===== config.mk =====
export PLATFORM = ihp-sg13g2
export DESIGN_NAME = apb_sl_fifo_bridge
export DESIGN_NICKNAME = d
export VERILOG_FILES = /design/src/rtl/sl_bridge_pkg.sv /design/src/rtl/sl_wait_timer.sv /design/src/rtl/apb_sl_fifo_bridge.sv
export SDC_FILE = /design/constraint.sdc
export NUM_CORES = 1
export LEC_CHECK = 0
export BUFFER_PORTS_ARGS = -buffer_cell sg13g2_buf_1
export CORE_MARGIN = 22
export CORE_UTILIZATION = 40
export DETAILED_ROUTE_END_ITERATION = 8
export PLACE_DENSITY_LB_ADDON = 0.15
export SYNTH_ARGS = -nofsm -noshare
export SYNTH_HDL_FRONTEND = slang
export SYNTH_SLANG_ARGS = --single-unit

===== constraint.sdc =====
create_clock -name clk -period 2.91 [get_ports clk]
set_input_delay 0.7275 -clock clk [delete_from_list [all_inputs] [get_ports clk]]
set_output_delay 0.7275 -clock clk [all_outputs]
set_load 0.1 [all_outputs]

===== src/rtl/sl_bridge_pkg.sv =====
// Shared definitions for the host-side and channel-side SL bridges:
// FIFO word layout, modifier codes and the APB register map.
package sl_bridge_pkg;
  localparam int FIFO_WORD_W = 34;

  localparam logic [1:0] MOD_CONFIG  = 2'd0;
  localparam logic [1:0] MOD_DATA    = 2'd1;
  localparam logic [1:0] MOD_STATUS  = 2'd2;
  localparam logic [1:0] MOD_CHANNEL = 2'd3;

  // Register word indices, i.e. paddr[4:2]
  localparam logic [2:0] REG_CFG  = 3'd0;
  localparam logic [2:0] REG_DATA = 3'd1;
  localparam logic [2:0] REG_STAT = 3'd2;
  localparam logic [2:0] REG_CHAN = 3'd3;
  localparam logic [2:0] REG_RSP  = 3'd4;
  localparam logic [2:0] REG_RMOD = 3'd5;

  typedef struct packed {
    logic [1:0]  mod;
    logic [31:0] data;
  } fifo_word_t;

  function automatic logic is_push_reg(input logic [2:0] idx);
    return (idx == REG_CFG) || (idx == REG_DATA) || (idx == REG_CHAN);
  endfunction

  function automatic logic is_read_reg(input logic [2:0] idx);
    return (idx == REG_STAT) || (idx == REG_RSP) || (idx == REG_RMOD);
  endfunction

  function automatic logic [1:0] push_mod(input logic [2:0] idx);
    case (idx)
      REG_CFG:  return MOD_CONFIG;
      REG_DATA: return MOD_DATA;
      default:  return MOD_CHANNEL;
    endcase
  endfunction
endpackage


===== src/rtl/sl_wait_timer.sv =====
// Saturating wait counter; expired flags the cycle whose increment reaches TIMEOUT.
module sl_wait_timer #(
  parameter int TIMEOUT = 255
) (
  input  logic clk,
  input  logic rst_n,
  input  logic clear,
  input  logic enable,
  output logic expired
);
  localparam int CW = $clog2(TIMEOUT + 1);
  localparam logic [CW-1:0] MAX  = CW'(TIMEOUT);
  localparam logic [CW-1:0] LAST = CW'(TIMEOUT - 1);

  logic [CW-1:0] count;

  always_ff @(posedge clk or negedge rst_n) begin
    if (!rst_n)                     count <= '0;
    else if (clear)                 count <= '0;
    else if (enable && count != MAX) count <= count + 1'b1;
  end

  assign expired = enable && (count >= LAST);
endmodule


===== src/rtl/apb_sl_fifo_bridge.sv =====
// APB3 slave turning writes into command-FIFO pushes and RSP reads into
// response-FIFO pops, with bounded waiting on full/empty.
module apb_sl_fifo_bridge
  import sl_bridge_pkg::*;
#(
  parameter int ADDR_W  = 8,
  parameter int TIMEOUT = 255
) (
  input  logic                   clk,
  input  logic                   rst_n,
  input  logic                   psel,
  input  logic                   penable,
  input  logic                   pwrite,
  input  logic [ADDR_W-1:0]      paddr,
  input  logic [31:0]            pwdata,
  output logic [31:0]            prdata,
  output logic                   pready,
  output logic                   pslverr,
  input  logic                   fifo_cmd_full,
  output logic [FIFO_WORD_W-1:0] fifo_cmd_data,
  output logic                   fifo_cmd_inc,
  input  logic                   fifo_rsp_empty,
  input  logic [FIFO_WORD_W-1:0] fifo_rsp_data,
  output logic                   fifo_rsp_inc,
  output logic                   irq_rsp
);
  localparam logic [4:0] S_IDLE   = 5'b00001;
  localparam logic [4:0] S_DECODE = 5'b00010;
  localparam logic [4:0] S_WAIT   = 5'b00100;
  localparam logic [4:0] S_DONE   = 5'b01000;
  localparam logic [4:0] S_ERR    = 5'b10000;

  logic [4:0]  state, nxt;
  logic [2:0]  idx;
  logic        wr;
  logic [1:0]  last_rsp_mod;
  logic        is_push, is_pop, legal, blocked, expired;
  logic        done_nxt, err_nxt;
  logic [31:0] rd_mux;
  fifo_word_t  rsp, cmd_word;
  logic        unused_addr;

  // Only paddr[4:2] selects a register; the rest alias.
  assign unused_addr = ^paddr;
  assign rsp         = fifo_rsp_data;

  assign is_push = wr && is_push_reg(idx);
  assign is_pop  = !wr && (idx == REG_RSP);
  assign legal   = is_push || (!wr && is_read_reg(idx));
  assign blocked = (is_push && fifo_cmd_full) || (is_pop && fifo_rsp_empty);

  always_comb begin
    nxt = state;
    case (state)
      S_IDLE:   if (psel && !penable) nxt = S_DECODE;
      S_DECODE: nxt = !legal ? S_ERR : (blocked ? S_WAIT : S_DONE);
      S_WAIT:   if (!blocked) nxt = S_DONE;
                else if (expired) nxt = S_ERR;
      S_DONE:   nxt = S_IDLE;
      S_ERR:    nxt = S_IDLE;
      default:  nxt = S_IDLE;
    endcase
  end

  assign done_nxt = (nxt == S_DONE);
  assign err_nxt  = (nxt == S_ERR);

  // Read data is loaded on the edge into DONE, before the pop advances the head.
  always_comb begin
    rd_mux = '0;
    case (idx)
      REG_STAT: rd_mux = {28'b0, last_rsp_mod, fifo_rsp_empty, fifo_cmd_full};
      REG_RSP:  rd_mux = rsp.data;
      REG_RMOD: rd_mux = {30'b0, last_rsp_mod};
      default:  rd_mux = '0;
    endcase
  end

  always_comb begin
    cmd_word.mod  = push_mod(paddr[4:2]);
    cmd_word.data = pwdata;
  end

  sl_wait_timer #(.TIMEOUT(TIMEOUT)) u_timer (
    .clk     (clk),
    .rst_n   (rst_n),
    .clear   (state == S_DECODE),
    .enable  (state == S_WAIT),
    .expired (expired)
  );

  always_ff @(posedge clk or negedge rst_n) begin
    if (!rst_n) begin
      state         <= S_IDLE;
      idx           <= '0;
      wr            <= 1'b0;
      last_rsp_mod  <= MOD_CONFIG;
      fifo_cmd_data <= '0;
      prdata        <= '0;
      pready        <= 1'b0;
      pslverr       <= 1'b0;
      fifo_cmd_inc  <= 1'b0;
      fifo_rsp_inc  <= 1'b0;
      irq_rsp       <= 1'b0;
    end else begin
      state        <= nxt;
      irq_rsp      <= !fifo_rsp_empty;
      pready       <= done_nxt || err_nxt;
      pslverr      <= err_nxt;
      fifo_cmd_inc <= done_nxt && wr;
      fifo_rsp_inc <= done_nxt && is_pop;
      prdata       <= (done_nxt && !wr) ? rd_mux : '0;
      if (done_nxt && is_pop) last_rsp_mod <= rsp.mod;
      if (nxt == S_DECODE) begin
        idx           <= paddr[4:2];
        wr            <= pwrite;
        fifo_cmd_data <= (pwrite && is_push_reg(paddr[4:2])) ? cmd_word : '0;
      end else if (nxt == S_IDLE) begin
        fifo_cmd_data <= '0;
      end
    end
  end
endmodule

Word-level counts from Yosys, hierarchy flattened
Index checks and enable logic that the tools add are counted.
W data, S select, Z words.
{"block": "op_classes", "add_sub_neg": 1, "mul": 0, "n_div": 0, "n_lt_le_gt_ge": 1, "eq_ne": 15, "shifts": 0, "muxes": 14, "bitwise_logic": 0, "n_reduce_logical": 28}
{"operator": "$mux W34", "n": 3}
{"operator": "$pmux W32 S3", "n": 1}
{"operator": "$mux W32", "n": 1}
{"operator": "$mux W5", "n": 4}
{"operator": "$mux W8", "n": 2}
{"operator": "$pmux W5 S3", "n": 1}
{"operator": "$logic_and A1 B1 Y1", "n": 12}
{"operator": "$eq A5 B1 Y1 const B", "n": 2}
{"operator": "$eq A5 B2 Y1 const B", "n": 2}
{"operator": "$eq A3 B2 Y1 const B", "n": 3}
{"operator": "$logic_or A1 B1 Y1", "n": 9}
{"operator": "$add A8 B1 Y8 const B", "n": 1}
{"operator": "$ge A8 B8 Y1 const B", "n": 1}
{"operator": "$ne A8 B8 Y1 const B", "n": 1}
{"operator": "$eq A3 B1 Y1 const B", "n": 2}
{"operator": "$eq A3 B3 Y1 const B", "n": 2}
{"operator": "$logic_not A3 Y1", "n": 2}
{"operator": "$eq A5 B3 Y1 const B", "n": 1}
{"operator": "$eq A5 B4 Y1 const B", "n": 1}
{"operator": "$eq A5 B5 Y1 const B", "n": 1}
{"operator": "$mux W4", "n": 1}
{"operator": "$pmux W2 S2", "n": 1}
{"operator": "$reduce_bool A2 Y1", "n": 2}
{"operator": "$logic_not A1 Y1", "n": 3}
{"block": "word_totals", "register_bits": 90, "latch_bits": 0, "ram_bits": 0, "romBits": 0, "output_inout_bits": 71, "memories": 0}

Longest topological paths before layout
Gate-level depths: netlist of run 1.
{"block": "logic_depth", "depth_word": 12, "depth_mapped": 7}

Modules after synthesis
From an unflattened synthesis of run 1, not the netlist that was laid out.
{"block": "hier_totals", "hier_cells": 343, "hier_area_um2": 6662.3}
{"module": "apb_sl_fifo_bridge", "n_inst": 1, "cells_each": 295, "area_each_um2": 5860.4}
{"module": "sl_wait_timer", "n_inst": 1, "cells_each": 48, "area_each_um2": 802.0}

Worst setup path after synthesis of run 1
Ideal clock, no wire load.
{"block": "synth_timing", "kind": "input -> register", "start": "in penable", "end": "reg fifo_cmd_data[10]", "setup_time_ps": 130, "t_arrival_ps": 1369, "required_ps": 2780, "path_slack_ps": 1411, "stages": 6, "path_buffers": 2, "path_cell_list": "nand2b_1 -> nor4_1 -> nand3_1 -> buf_1 -> buf_1 -> o21ai_1"}
{"block": "synth_between", "elab_chain_cells": 6}
{"element": "start: declaration", "line": "apb_sl_fifo_bridge.sv:12", "text": "input logic penable,"}
{"element": "$logic_not A1 Y1 *", "line": "apb_sl_fifo_bridge.sv:55", "text": "S_IDLE: if (psel && !penable) nxt = S_DECODE;"}
{"element": "$logic_and A1 B1 Y1 *", "line": "apb_sl_fifo_bridge.sv:55"}
{"element": "$mux W5 *", "line": "apb_sl_fifo_bridge.sv:55"}
{"element": "$pmux W5 S3 *", "line": "apb_sl_fifo_bridge.sv:54", "text": "case (state)"}
{"element": "$eq A5 B2 Y1 or $eq A5 B1 Y1 (tied branches)", "line": "apb_sl_fifo_bridge.sv:114, apb_sl_fifo_bridge.sv:118"}
{"element": "$mux W34 or $reduce_bool A2 Y1 (tied branches)"}
{"element": "end signal: assignment", "line": "apb_sl_fifo_bridge.sv:117", "text": "fifo_cmd_data <= (pwrite && is_push_reg(paddr[4:2])) ? cmd_word : '0;"}
{"element": "end: declaration", "line": "apb_sl_fifo_bridge.sv:20", "text": "output logic [FIFO_WORD_W-1:0] fifo_cmd_data,"}
Mark *: on every way between the ends. The rest lies on a longest branch, timed or not.
A chain may end at the register's enable or synchronous reset.

Worst setup path in the final report of run 1
{"block": "layout_timing", "start": "in penable", "end": "reg fifo_cmd_data[2]"}
The elaborated chain is that of the path after synthesis.

==> metrics.txt, run 1 <==
# TYPE chip_impl_metric gauge
chip_impl_info{name="outcome",value="finished, violations left"} 1
chip_impl_info{name="failing_checks",value="max-fanout violations"} 1
chip_impl_metric{name="cts_hold_repair.buffers",unit=""} 0
chip_impl_metric{name="drc_errors",unit=""} 0
chip_impl_metric{name="drt-vias-per-instance",unit=""} 5.01
chip_impl_metric{name="postLayoutSetupSlackWorst",unit="ns"} 1.03
chip_impl_info{name="timing_worst_setup_path_type",value="input port to register"} 1
chip_impl_metric{name="synth_area",unit="um2"} 6410
chip_impl_metric{name="synth.distinct_cells",unit=""} 27
chip_impl_info{name="cts_root_buf",value="buf_4"} 1
chip_impl_metric{name="fraction_of_final_layout_cells_sized_beyond_drive_strength_1",unit="%"} 3.68
chip_impl_metric{name="grt_first_pass_wirelength",unit="mm"} 20.0
chip_impl_metric{name="num-fill-cells",unit=""} 919
chip_impl_metric{name="timing_max_transition_violations_final",unit=""} 0
chip_impl_metric{name="share_clk_of_total_power",unit="%"} 27.7
chip_impl_metric{name="core_area",unit="um2"} 15700
chip_impl_metric{name="total_congestion_overflow_after_global_routing",unit=""} 0
chip_impl_metric{name="drtPass1Iterations",unit=""} 4
chip_impl_metric{name="postRouteAntennaNets",unit=""} 0
chip_impl_metric{name="layout_worst_path_cycle_share",unit="%"} 64.7
chip_impl_info{name="cpMaxStageDelayCell",value="nand3_1"} 1
chip_impl_metric{name="layout.nets",unit=""} 592
chip_impl_metric{name="multiInputGateArea",unit="um2"} 1690
chip_impl_metric{name="cts.htree.levels",unit=""} 4
chip_impl_metric{name="post_dp_cell_area",unit="um2"} 7560
chip_impl_metric{name="grt_antenna_before_repair",unit=""} 0
chip_impl_metric{name="layout.core_utilization",unit="%"} 50.7
chip_impl_metric{name="synth-seq-cells",unit=""} 89
chip_impl_metric{name="die_area",unit="um2"} 29100
chip_impl_metric{name="worstSkewPairLatency",unit="ns"} 0.33
chip_impl_info{name="tritoncts_clock_tree",value="built"} 1
chip_impl_metric{name="number_of_top_level_pins",unit=""} 152
chip_impl_metric{name="drv_fanout",unit=""} 1
chip_impl_metric{name="grt_use_total",unit="%"} 6.34
chip_impl_info{name="crit_path_cell_trace",value="buf_1 > nand2b_1 > nor4_1 > nand3_1 > buf_1 > buf_1 > o21ai_1"} 1
chip_impl_metric{name="post_cts_resize_count",unit=""} 0
chip_impl_metric{name="setup_viol",unit=""} 0
chip_impl_metric{name="power.switching_fraction",unit="%"} 16.8
chip_impl_metric{name="postCtsSetupBuffers",unit=""} 0
chip_impl_metric{name="worst-endpoint-required",unit="ns"} 3.11
chip_impl_metric{name="yosysSeqAreaShare",unit="%"} 68.1
chip_impl_metric{name="syn_area_per_cell",unit="um2"} 19.4
chip_impl_metric{name="place_hpwl",unit="mm"} 10.7
chip_impl_metric{name="cellInternalPower",unit="uW"} 2180
chip_impl_metric{name="worstMarginPinSlew",unit="ns"} 0.453
chip_impl_metric{name="drt_iter0_drcs",unit=""} 130
chip_impl_info{name="setup.worst_path.start_class",value="input port"} 1
chip_impl_metric{name="worst_clock_skew",unit="ns"} 0.00282
chip_impl_info{name="netlist_top_cells_area",value="dfrbpq_1 68%, o21ai_1 5.5%, nand2_1 4.8%, and2_1 4.7%, inv_1 3.6%"} 1
chip_impl_info{name="rsz0062_at_grt",value="no"} 1
chip_impl_metric{name="vias_in_the_first_global_route",unit=""} 2888
chip_impl_metric{name="chipHeight",unit="um"} 171
chip_impl_metric{name="num_tap_cells",unit=""} 0
chip_impl_metric{name="p_per_area",unit="nW/um2"} 328
chip_impl_metric{name="n_antenna_cell",unit=""} 0
chip_impl_metric{name="io_buffers",unit=""} 146
chip_impl_metric{name="power.combinational.fraction",unit="%"} 6.6
chip_impl_metric{name="mappedNetlistNets",unit=""} 411
chip_impl_metric{name="fp-row-count",unit=""} 33
chip_impl_metric{name="crit_path_max_incr_delay",unit="ns"} 0.39
chip_impl_metric{name="seqCellArea",unit="um2"} 4360
chip_impl_info{name="timing.critical_path.to_type",value="register"} 1
chip_impl_info{name="critical_path.most_common_cell",value="buf_1"} 1
chip_impl_metric{name="crit_fanout",unit=""} 7
chip_impl_metric{name="fin_area",unit="um2"} 7990
chip_impl_metric{name="max-vdd-ir-drop",unit="uV"} 5380
chip_impl_metric{name="timing_hold_violations_final",unit=""} 0
chip_impl_info{name="type_of_the_tightest_min_delay_check",value="register to register"} 1
chip_impl_metric{name="finalSetupTns",unit="ns"} 0
chip_impl_metric{name="gp_congestion",unit=""} 0.558
chip_impl_metric{name="max-cap-violations",unit=""} 0
chip_impl_metric{name="route.vias.total",unit=""} 2586
chip_impl_metric{name="clock_sink_count",unit=""} 89
chip_impl_metric{name="clk_path_buf_depth",unit=""} 2
chip_impl_metric{name="p_sw",unit="uW"} 440
chip_impl_metric{name="clkSlewWorstSetupHoldPaths",unit="ns"} 0.03
chip_impl_metric{name="grt_max_degree",unit=""} 17
chip_impl_metric{name="synth_top_area_share",unit="%"} 68.1
chip_impl_metric{name="pre_cts_slack",unit="ns"} 0.648
chip_impl_metric{name="layout_min_cycle_time",unit="ns"} 1.88
chip_impl_metric{name="post_detailed_route_wirelength_per_cell",unit="um"} 25.4
chip_impl_metric{name="postRouteWirelength",unit="mm"} 13.1
chip_impl_metric{name="timing.fmax",unit="MHz"} 531
chip_impl_metric{name="slew-limit-headroom",unit="%"} 81.9
chip_impl_info{name="synth_area_leader_cell",value="dfrbpq_1"} 1
chip_impl_metric{name="sequentialPowerShare",unit="%"} 65.7
chip_impl_metric{name="number_of_clock_buffers_inserted_by_tritoncts",unit=""} 17
chip_impl_metric{name="critPathArrivalTime",unit="ns"} 2.08
chip_impl_metric{name="die_w",unit="um"} 171
chip_impl_metric{name="flow.area_growth_from_synthesis",unit="%"} 24.7
chip_impl_metric{name="syn_inst",unit=""} 330
chip_impl_metric{name="yosys_warnings",unit=""} 1
chip_impl_metric{name="floorplan.initialDensity",unit="%"} 40.7
chip_impl_metric{name="leakage",unit="uW"} 0.519
sequential cells by signal, indices dropped and copies added, names as in the netlist:
name	flops
fifo_rsp_inc	1
fifo_cmd_inc	1
u_timer.count	8
fifo_cmd_data	34
pslverr	1
wr	1
idx	3
irq_rsp	1
pready	1
last_rsp_mod	2
state	4
prdata	32
per-layer routing:
metal	GRT usage, %	routed length (um)
Metal5	0	0
Metal4	0	52
Metal3	9.24	5170
Metal2	17.0	7860
critical path: cells and delay by family:
kind,cells,cell delay (ns)
AND/OR/NAND/NOR,3,0.83
AO/OA/AOI/OAI,1,0.10
buffers and inverters,3,0.42
synth_stat cells (all sizes together):
cell type and number:
o21ai 39, nor2 14, dfrbpq 89, xnor2 1, or3 1, nor3 4
a21o 1, nor2b 10, inv 42, a21oi 4, xor2 4, and3 1
and4 3, a221oi 2, a22oi 5, or2 1, nand3 7, nand2b 3
nand2 42, and2 33, nand4 3, nor4 3, buf 15, mux2 3
final timing paths:
| kind | slack, ns | to | cells after the start | from |
|---|---|---|---|---|
| worst min-delay path | 0.28 | fifo_cmd_data[10] | 2 | fifo_cmd_data[10] |
| min in group asynchronous | 0.69 | fifo_cmd_inc | 1 | rst_n |
| worst max-delay path | 1.03 | fifo_cmd_data[2] | 7 | penable |
| worst min register to register | 0.28 | fifo_cmd_data[10] | 2 | fifo_cmd_data[10] |
| max in group asynchronous | 1.52 | fifo_cmd_data[30] | 4 | rst_n |
| worst max register to register | 1.26 | fifo_cmd_data[2] | 7 | pslverr |
layout make-up:
class                      instances  area share [%]
timing repair buffer             177            16.1
sequential                        89            54.6
clock inverter                     7           0.477
clock buffer                      17            4.90
inverter                          42            2.86
multi-input combinational        184            21.1
cells in the final DEF (no fill, tap or decap):
| cell | count |
|---|---|
| nor3_1 | 4 |
| nor4_1 | 3 |
| xnor2_1 | 1 |
| and2_1 | 33 |
| nand2_1 | 42 |
| nor2b_1 | 10 |
| or3_1 | 1 |
| nand3_1 | 7 |
| xor2_1 | 4 |
| dfrbpq_1 | 89 |
| nand2b_1 | 3 |
| buf_8 | 16 |
| inv_1 | 49 |
| or2_1 | 1 |
| buf_4 | 1 |
| a22oi_1 | 5 |
| nor2_1 | 12 |
| nand4_1 | 3 |
| and3_1 | 1 |
| a21oi_1 | 4 |
| mux2_1 | 3 |
| nor2_2 | 2 |
| a221oi_1 | 2 |
| buf_1 | 177 |
| and4_1 | 3 |
| a21o_1 | 1 |
| o21ai_1 | 39 |
cell families after synthesis:
family                 synth area share (%)
buffers and inverters                  5.61
multiplexers                          0.850
AND/OR/NAND/NOR                        16.8
XOR/XNOR                               1.13
flip-flops                             68.1
AO/OA/AOI/OAI                          7.59
power by group through the flow:
stage	clock, uW	sequential [uW]	combinational, uW
final	726	1720	173
after floorplan	0	1770	75.4
after global placement	0	1740	171
after CTS	750	1720	175
after global routing	802	1720	191
after detailed placement	0	1740	174
through the flow:
stage | hold WS, ns | cells | power, uW
finish | 0.279 | 516 | 2620
global route | 0.298 | 516 | 2710
floorplan | 0.267 | 330 | 1850
detailed placement | 0.274 | 492 | 1910
global placement | 0.270 | 492 | 1910
CTS | 0.284 | 516 | 2640
(Power assumes the default switching activity.)
==> run 2: changes to the inputs <==
==> constraint.sdc (replaced) <==
create_clock -name clk -period 1.55 [get_ports clk]
set_input_delay 0.3875 -clock clk [delete_from_list [all_inputs] [get_ports clk]]
set_output_delay 0.3875 -clock clk [all_outputs]
set_load 0.1 [all_outputs]
==> run 2 against run 1 <==
The run still ends with max-fanout violations unresolved. Sequential power up 88%. Worst hold slack worse by 0.083 ns. Global-route usage down 0.079 points. Sequential cell count unchanged. Utilization up 0.21 points. Routed wire length down 0.38%. Sequential share of layout area down 0.22 points. Die area unchanged. Register-to-register slack worse by 1.0 ns. Critical path depth unchanged. Clock skew about the same. Clock power up 86%.
==> metrics.txt, run 2 (synthesis gave the netlist of run 1 again) <==
# TYPE chip_impl_metric gauge
chip_impl_info{name="critical_path.reg2reg.endpoint",value="fifo_cmd_data[14]"} 1
chip_impl_metric{name="flow.area_growth_from_synthesis",unit="%"} 25.2
chip_impl_info{name="failing_checks",value="max-fanout violations"} 1
chip_impl_metric{name="cellInternalPower",unit="uW"} 4090
chip_impl_metric{name="num_tap_cells",unit=""} 0
chip_impl_metric{name="drv_fanout",unit=""} 1
chip_impl_metric{name="layout_worst_path_cycle_share",unit="%"} 84.3
chip_impl_info{name="cpLargestDelayFamily",value="buffers and inverters"} 1
chip_impl_metric{name="share_clk_of_total_power",unit="%"} 27.6
chip_impl_metric{name="postRouteAntennaNets",unit=""} 0
chip_impl_metric{name="grt_first_pass_wirelength",unit="mm"} 19.9
chip_impl_metric{name="power.combinational.fraction",unit="%"} 6.6
chip_impl_info{name="critical_path.most_common_cell",value="buf_1"} 1
chip_impl_metric{name="cts.htree.levels",unit=""} 4
chip_impl_metric{name="fp-row-count",unit=""} 33
chip_impl_info{name="holdPathEnd",value="prdata[30]"} 1
chip_impl_metric{name="drtPass1Iterations",unit=""} 4
chip_impl_metric{name="grt_max_degree",unit=""} 17
chip_impl_metric{name="crit_fanout",unit=""} 8
chip_impl_metric{name="max-cap-violations",unit=""} 0
chip_impl_metric{name="timing.fmax",unit="MHz"} 765
chip_impl_metric{name="clock_sink_count",unit=""} 89
chip_impl_metric{name="metal3WireLength",unit="mm"} 5.28
chip_impl_metric{name="slew-limit-headroom",unit="%"} 82.2
chip_impl_info{name="largest_registers",value="fifo_cmd_data: 34 flops, prdata: 32 flops, u_timer.count: 8 flops"} 1
chip_impl_info{name="startpoint_of_the_lowest_slack_register_to_register_path",value="state[1]"} 1
chip_impl_info{name="layout_common_cells",value="174 x buf_1, 89 x dfrbpq_1, 49 x inv_1"} 1
chip_impl_metric{name="rrSetupSlack",unit="ns"} 0.24
chip_impl_info{name="rsz0062_at_grt",value="no"} 1
chip_impl_metric{name="chipHeight",unit="um"} 171
chip_impl_metric{name="sequentialPowerShare",unit="%"} 65.8
chip_impl_metric{name="clk_path_buf_depth",unit=""} 2
chip_impl_metric{name="n_antenna_cell",unit=""} 0
chip_impl_metric{name="hold_path_depth",unit=""} 2
chip_impl_metric{name="leakage",unit="uW"} 0.515
chip_impl_metric{name="crit_path_max_incr_delay",unit="ns"} 0.21
chip_impl_metric{name="max-vdd-ir-drop",unit="uV"} 11600
chip_impl_metric{name="power.switching_fraction",unit="%"} 16.7
chip_impl_metric{name="post_dp_cell_area",unit="um2"} 7590
chip_impl_metric{name="gp_congestion",unit=""} 0.565
chip_impl_info{name="crit_path_cell_trace",value="xor2_1 > and3_1 > buf_1 > buf_1 > buf_1 > nand2_1 > o21ai_1"} 1
chip_impl_metric{name="layout.nets",unit=""} 595
chip_impl_metric{name="clkSlewWorstSetupHoldPaths",unit="ns"} 0.04
chip_impl_metric{name="floorplan.initialDensity",unit="%"} 40.7
chip_impl_metric{name="finalSetupTns",unit="ns"} 0
chip_impl_metric{name="place_hpwl",unit="mm"} 10.7
chip_impl_metric{name="layout.core_utilization",unit="%"} 51.0
chip_impl_metric{name="io_buffers",unit=""} 146
chip_impl_metric{name="drc_errors",unit=""} 0
chip_impl_metric{name="critical_path.n_buffers_inverters",unit=""} 3
chip_impl_info{name="timing.critical_path.to_type",value="register"} 1
chip_impl_info{name="regMostFlops",value="fifo_cmd_data"} 1
chip_impl_info{name="timing_worst_setup_path_type",value="register to register"} 1
chip_impl_metric{name="die_w",unit="um"} 171
chip_impl_metric{name="drt-vias-per-instance",unit=""} 5.07
chip_impl_metric{name="p_per_area",unit="nW/um2"} 612
chip_impl_info{name="type_of_the_tightest_min_delay_check",value="input port to register"} 1
chip_impl_metric{name="post_detailed_route_wirelength_per_cell",unit="um"} 25.1
chip_impl_info{name="outcome",value="finished, violations left"} 1
chip_impl_info{name="setup.worst_path.start_class",value="register"} 1
chip_impl_metric{name="fraction_of_final_layout_cells_sized_beyond_drive_strength_1",unit="%"} 4.82
chip_impl_metric{name="setup_viol",unit=""} 0
chip_impl_metric{name="fin_area",unit="um2"} 8020
chip_impl_metric{name="num-fill-cells",unit=""} 931
chip_impl_metric{name="number_of_clock_buffers_inserted_by_tritoncts",unit=""} 17
chip_impl_metric{name="worstMarginPinSlew",unit="ns"} 0.446
chip_impl_metric{name="postCtsSetupBuffers",unit=""} 0
chip_impl_metric{name="r2r.worst_path.cells",unit=""} 7
chip_impl_metric{name="postRouteWirelength",unit="mm"} 13.0
chip_impl_metric{name="number_of_top_level_pins",unit=""} 152
chip_impl_info{name="layout_commonest_cell",value="buf_1"} 1
chip_impl_metric{name="route.vias.total",unit=""} 2631
chip_impl_metric{name="seqCellArea",unit="um2"} 4360
chip_impl_metric{name="worst-endpoint-required",unit="ns"} 1.75
chip_impl_metric{name="post_cts_resize_count",unit=""} 0
chip_impl_info{name="cpMaxStageDelayCell",value="dfrbpq_1"} 1
chip_impl_metric{name="whs",unit="ns"} 0.196
chip_impl_metric{name="critPathArrivalTime",unit="ns"} 1.51
chip_impl_metric{name="detail_route_metal4_wl",unit="um"} 279
chip_impl_metric{name="largest_register_ff_count",unit=""} 34
chip_impl_metric{name="core_area",unit="um2"} 15700
chip_impl_info{name="hold_path.startpoint",value="fifo_rsp_data[30]"} 1
chip_impl_metric{name="grt_antenna_before_repair",unit=""} 0
chip_impl_metric{name="timing_max_transition_violations_final",unit=""} 0
chip_impl_metric{name="die_area",unit="um2"} 29100
chip_impl_metric{name="worst_clock_skew",unit="ns"} 0.00282
chip_impl_info{name="cts_root_buf",value="buf_4"} 1
chip_impl_metric{name="grt_use_total",unit="%"} 6.26
chip_impl_metric{name="detail_route.wirelength.metal2",unit="mm"} 7.48
chip_impl_metric{name="total_congestion_overflow_after_global_routing",unit=""} 0
chip_impl_metric{name="vias_in_the_first_global_route",unit=""} 2896
chip_impl_metric{name="timing_hold_violations_final",unit=""} 0
chip_impl_metric{name="cts_hold_repair.buffers",unit=""} 0
chip_impl_metric{name="layout_min_cycle_time",unit="ns"} 1.31
chip_impl_metric{name="worstSkewPairLatency",unit="ns"} 0.33
chip_impl_metric{name="drt_iter0_drcs",unit=""} 106
chip_impl_info{name="tritoncts_clock_tree",value="built"} 1
chip_impl_metric{name="multiInputGateArea",unit="um2"} 1690
chip_impl_metric{name="p_sw",unit="uW"} 818
-- run 2: stage by stage --
stage               std cells  power (uW)  setup slack, ns
finish                    519        4910            0.243
global route              519        5080            0.110
CTS                       519        4960            0.219
detailed placement        495        3590            0.121
global placement          495        3590            0.126
floorplan                 330        3460            0.160
-- run 2: final cells by class --
class	count	share of cell area (%)
multi-input combinational	184	21.0
inverter	42	2.85
timing repair buffer	180	16.4
sequential	89	54.3
clock inverter	7	0.475
clock buffer	17	4.88
-- run 2: worst register-to-register path, stage by stage (launching register included) --
cell      delay, ns
dfrbpq_1       0.21
xor2_1         0.11
and3_1         0.15
buf_1          0.15
buf_1          0.19
buf_1          0.21
nand2_1        0.10
o21ai_1        0.04
-- run 2: power by group through the flow --
stage	clock [uW]	combinational, uW	sequential (uW)
after floorplan	0	142	3320
after global placement	0	324	3260
after detailed placement	0	330	3260
after CTS	1400	332	3230
after global routing	1490	364	3230
final	1350	326	3230
-- run 2: how the worst max path moves through the flow --
stage,startpoint,endpoint,depth (start not counted)
after global routing,state[2],fifo_cmd_data[8],7
after floorplan,pslverr,last_rsp_mod[1],7
after CTS,state[2],fifo_cmd_data[14],7
after detailed placement,penable,fifo_cmd_data[29],7
final,state[1],fifo_cmd_data[14],7
after global placement,penable,fifo_cmd_data[14],7
-- run 2: per-layer routing --
metal | GRT usage, % | part of all wire (%) | up-vias
Metal1 | - | - | 1499
Metal2 | 16.1 | 57 | 1113
Metal3 | 9.46 | 41 | 19
Metal4 | 0.251 | 2.1 | 0
Metal5 | 0 | 0 | -
==> run 3: changes to the inputs <==
==> constraint.sdc (replaced) <==
create_clock -name clk -period 1.3 [get_ports clk]
set_input_delay 0.325 -clock clk [delete_from_list [all_inputs] [get_ports clk]]
set_output_delay 0.325 -clock clk [all_outputs]
set_load 0.1 [all_outputs]
==> run 3 against run 2 <==
Critical path depth fell by 6. Sequential share of layout area fell by 1.3 points. Global-route usage rose by 0.11 points. Largest power group unchanged. Largest cell class unchanged. The flow still finishes with violations (max-fanout violations).
==> metrics.txt, run 3 (synthesis gave the netlist of run 1 again) <==
# TYPE chip_impl_metric gauge
chip_impl_info{name="outcome",value="finished, violations left"} 1
chip_impl_info{name="failing_checks",value="max-fanout violations"} 1
chip_impl_metric{name="grt_first_pass_wirelength",unit="mm"} 20.1
chip_impl_metric{name="number_of_clock_buffers_inserted_by_tritoncts",unit=""} 17
chip_impl_metric{name="drv_fanout",unit=""} 1
chip_impl_metric{name="timing.fmax",unit="MHz"} 831
chip_impl_metric{name="power.combinational.fraction",unit="%"} 7.0
chip_impl_metric{name="layout_worst_path_cycle_share",unit="%"} 92.5
chip_impl_metric{name="crit_fanout",unit=""} 2
chip_impl_metric{name="setup_viol",unit=""} 0
chip_impl_metric{name="max-cap-violations",unit=""} 0
chip_impl_info{name="hold_path.startpoint",value="fifo_rsp_data[18]"} 1
chip_impl_metric{name="number_of_top_level_pins",unit=""} 152
chip_impl_metric{name="vias_in_the_first_global_route",unit=""} 2867
chip_impl_metric{name="clock_sink_count",unit=""} 89
chip_impl_info{name="layout_common_cells",value="153 x buf_1, 88 x dfrbpq_1, 49 x inv_1"} 1
chip_impl_metric{name="n_antenna_cell",unit=""} 0
chip_impl_metric{name="layout_min_cycle_time",unit="ns"} 1.20
chip_impl_info{name="cts_root_buf",value="buf_4"} 1
chip_impl_metric{name="core_area",unit="um2"} 15700
chip_impl_metric{name="postLayoutSetupSlackWorst",unit="ns"} 0.0973
chip_impl_metric{name="drtPass1Iterations",unit=""} 4
chip_impl_metric{name="route.vias.total",unit=""} 2677
chip_impl_metric{name="hold_path_depth",unit=""} 2
chip_impl_metric{name="share_clk_of_total_power",unit="%"} 27.7
chip_impl_metric{name="total_power",unit="uW"} 5890
chip_impl_metric{name="total_congestion_overflow_after_global_routing",unit=""} 0
chip_impl_metric{name="postCtsSetupBuffers",unit=""} 0
chip_impl_info{name="critical_path.reg2reg.endpoint",value="prdata[6]"} 1
chip_impl_info{name="type_of_the_tightest_min_delay_check",value="input port to register"} 1
chip_impl_metric{name="placed_instances",unit=""} 502
chip_impl_metric{name="max-vdd-ir-drop",unit="uV"} 10800
chip_impl_metric{name="clk_path_buf_depth",unit=""} 2
chip_impl_metric{name="worst_clock_skew",unit="ns"} 0.00271
chip_impl_metric{name="fp-row-count",unit=""} 33
chip_impl_metric{name="p_sw",unit="uW"} 992
chip_impl_metric{name="sequentialPowerShare",unit="%"} 65.4
chip_impl_metric{name="drt_iter0_drcs",unit=""} 99
chip_impl_metric{name="postRouteAntennaNets",unit=""} 0
chip_impl_info{name="timing_worst_setup_path_type",value="register to output port"} 1
chip_impl_metric{name="pre_cts_slack",unit="ns"} -0.0229
chip_impl_metric{name="power.switching_fraction",unit="%"} 16.9
chip_impl_metric{name="critPathArrivalTime",unit="ns"} 0.88
chip_impl_metric{name="r2r.worst_path.cells",unit=""} 7
chip_impl_metric{name="finalNonFillerCells",unit=""} 526
chip_impl_metric{name="gp_congestion",unit=""} 0.564
chip_impl_metric{name="flow.area_growth_from_synthesis",unit="%"} 28.3
chip_impl_metric{name="drc_errors",unit=""} 0
chip_impl_metric{name="crit_path_max_incr_delay",unit="ns"} 0.36
chip_impl_metric{name="io_buffers",unit=""} 146
chip_impl_metric{name="fraction_of_final_layout_cells_sized_beyond_drive_strength_1",unit="%"} 10.3
chip_impl_info{name="startpoint_of_the_lowest_slack_register_to_register_path",value="state[2]"} 1
chip_impl_metric{name="clkSlewWorstSetupHoldPaths",unit="ns"} 0.03
chip_impl_metric{name="layout.nets",unit=""} 602
chip_impl_info{name="cpLargestDelayFamily",value="buffers and inverters"} 1
chip_impl_metric{name="worstMarginPinSlew",unit="ns"} 0.439
chip_impl_metric{name="layout.core_utilization",unit="%"} 52.2
chip_impl_info{name="largest_registers",value="fifo_cmd_data: 34 flops, prdata: 32 flops, u_timer.count: 8 flops"} 1
chip_impl_info{name="rsz0062_at_grt",value="no"} 1
chip_impl_info{name="cpMaxStageDelayCell",value="buf_1"} 1
chip_impl_metric{name="cts_hold_repair.buffers",unit=""} 0
chip_impl_metric{name="timing_max_transition_violations_final",unit=""} 0
chip_impl_metric{name="finalSetupTns",unit="ns"} 0
chip_impl_metric{name="place_hpwl",unit="mm"} 10.9
chip_impl_metric{name="drt-vias-per-instance",unit=""} 5.09
chip_impl_metric{name="cellInternalPower",unit="uW"} 4900
chip_impl_info{name="tritoncts_clock_tree",value="built"} 1
chip_impl_metric{name="grt_antenna_before_repair",unit=""} 0
chip_impl_metric{name="floorplan.initialDensity",unit="%"} 40.7
chip_impl_metric{name="largest_register_ff_count",unit=""} 34
chip_impl_info{name="layout_commonest_cell",value="buf_1"} 1
chip_impl_info{name="crit_path_cell_trace",value="buf_1"} 1
chip_impl_metric{name="rrSetupSlack",unit="ns"} 0.12
chip_impl_metric{name="die_area",unit="um2"} 29100
chip_impl_metric{name="worst-endpoint-required",unit="ns"} 0.98
chip_impl_metric{name="chipHeight",unit="um"} 171
chip_impl_metric{name="num-fill-cells",unit=""} 927
chip_impl_metric{name="slew-limit-headroom",unit="%"} 82.5
chip_impl_metric{name="grt_use_total",unit="%"} 6.36
chip_impl_info{name="regMostFlops",value="fifo_cmd_data"} 1
chip_impl_metric{name="worstSkewPairLatency",unit="ns"} 0.33
chip_impl_metric{name="p_per_area",unit="nW/um2"} 716
chip_impl_metric{name="grt_max_degree",unit=""} 17
chip_impl_info{name="holdPathEnd",value="prdata[18]"} 1
chip_impl_info{name="timing.critical_path.to_type",value="output port"} 1
chip_impl_metric{name="timing_hold_violations_final",unit=""} 0
chip_impl_metric{name="leakage",unit="uW"} 0.507
chip_impl_metric{name="critical_path.n_buffers_inverters",unit=""} 1
chip_impl_metric{name="post_detailed_route_wirelength_per_cell",unit="um"} 25.3
chip_impl_metric{name="num_tap_cells",unit=""} 0
chip_impl_metric{name="postRouteWirelength",unit="mm"} 13.3
chip_impl_info{name="setup.worst_path.start_class",value="register"} 1
chip_impl_metric{name="cts.htree.levels",unit=""} 4
chip_impl_metric{name="die_w",unit="um"} 171
==> run 3: cell type report <==
type | count | area, um2 | share of cell area [%]
Clock inverter | 7 | 38.1 | 0.463
Multi-Input combinational cell | 184 | 1690 | 20.5
Inverter | 42 | 229 | 2.78
Clock buffer | 17 | 392 | 4.77
Sequential cell | 89 | 4360 | 53.1
Timing Repair Buffer | 187 | 1510 | 18.4
==> run 3: metal layers <==
| metal | part of all wire, % | routed length (um) | up-vias | global-route usage (%) |
|---|---|---|---|---|
| Metal3 | 40 | 5270 | 16 | 9.28 |
| Metal4 | 1.2 | 164 | 0 | 0.141 |
| Metal2 | 59 | 7850 | 1141 | 17.0 |
| Metal1 | - | - | 1520 | - |
| Metal5 | 0 | 0 | - | 0 |
==> run 3: how the worst max path moves through the flow <==
stage	cells after the start	from	slack, ns	to
2_1_floorplan	7	pslverr	0.05	last_rsp_mod[1]
3_3_place_gp	7	penable	-0.0005	fifo_cmd_data[3]
3_5_place_dp	7	penable	-0.02	fifo_cmd_data[24]
4_1_cts	1	fifo_cmd_data[23]	0.07	fifo_cmd_data[23]
5_1_grt	7	idx[0]	0.008	prdata[5]
6_report	1	fifo_cmd_data[12]	0.1	fifo_cmd_data[12]
==> run 3: repair_timing <==
item / CTS / global route
setup endpoints to repair: 0 / 7
gates resized for setup: 0 / 1
hold endpoints to repair: 0 / 0
==> run 3: power by group through the flow <==
stage / registers, uW / logic (uW) / clock network (uW)
floorplan: 3960 / 169 / 0
global placement: 3890 / 407 / 0
detailed placement: 3890 / 414 / 0
CTS: 3850 / 416 / 1670
global route: 3860 / 456 / 1780
finish: 3850 / 409 / 1630
==> run 3: metrics by stage <==
stage	instance area (um2)	hold slack [ns]
final	8220	0.133
after global routing	8220	0.0957
after CTS	8220	0.110
after detailed placement	7790	0.275
after global placement	7790	0.270
after floorplan	6410	0.267
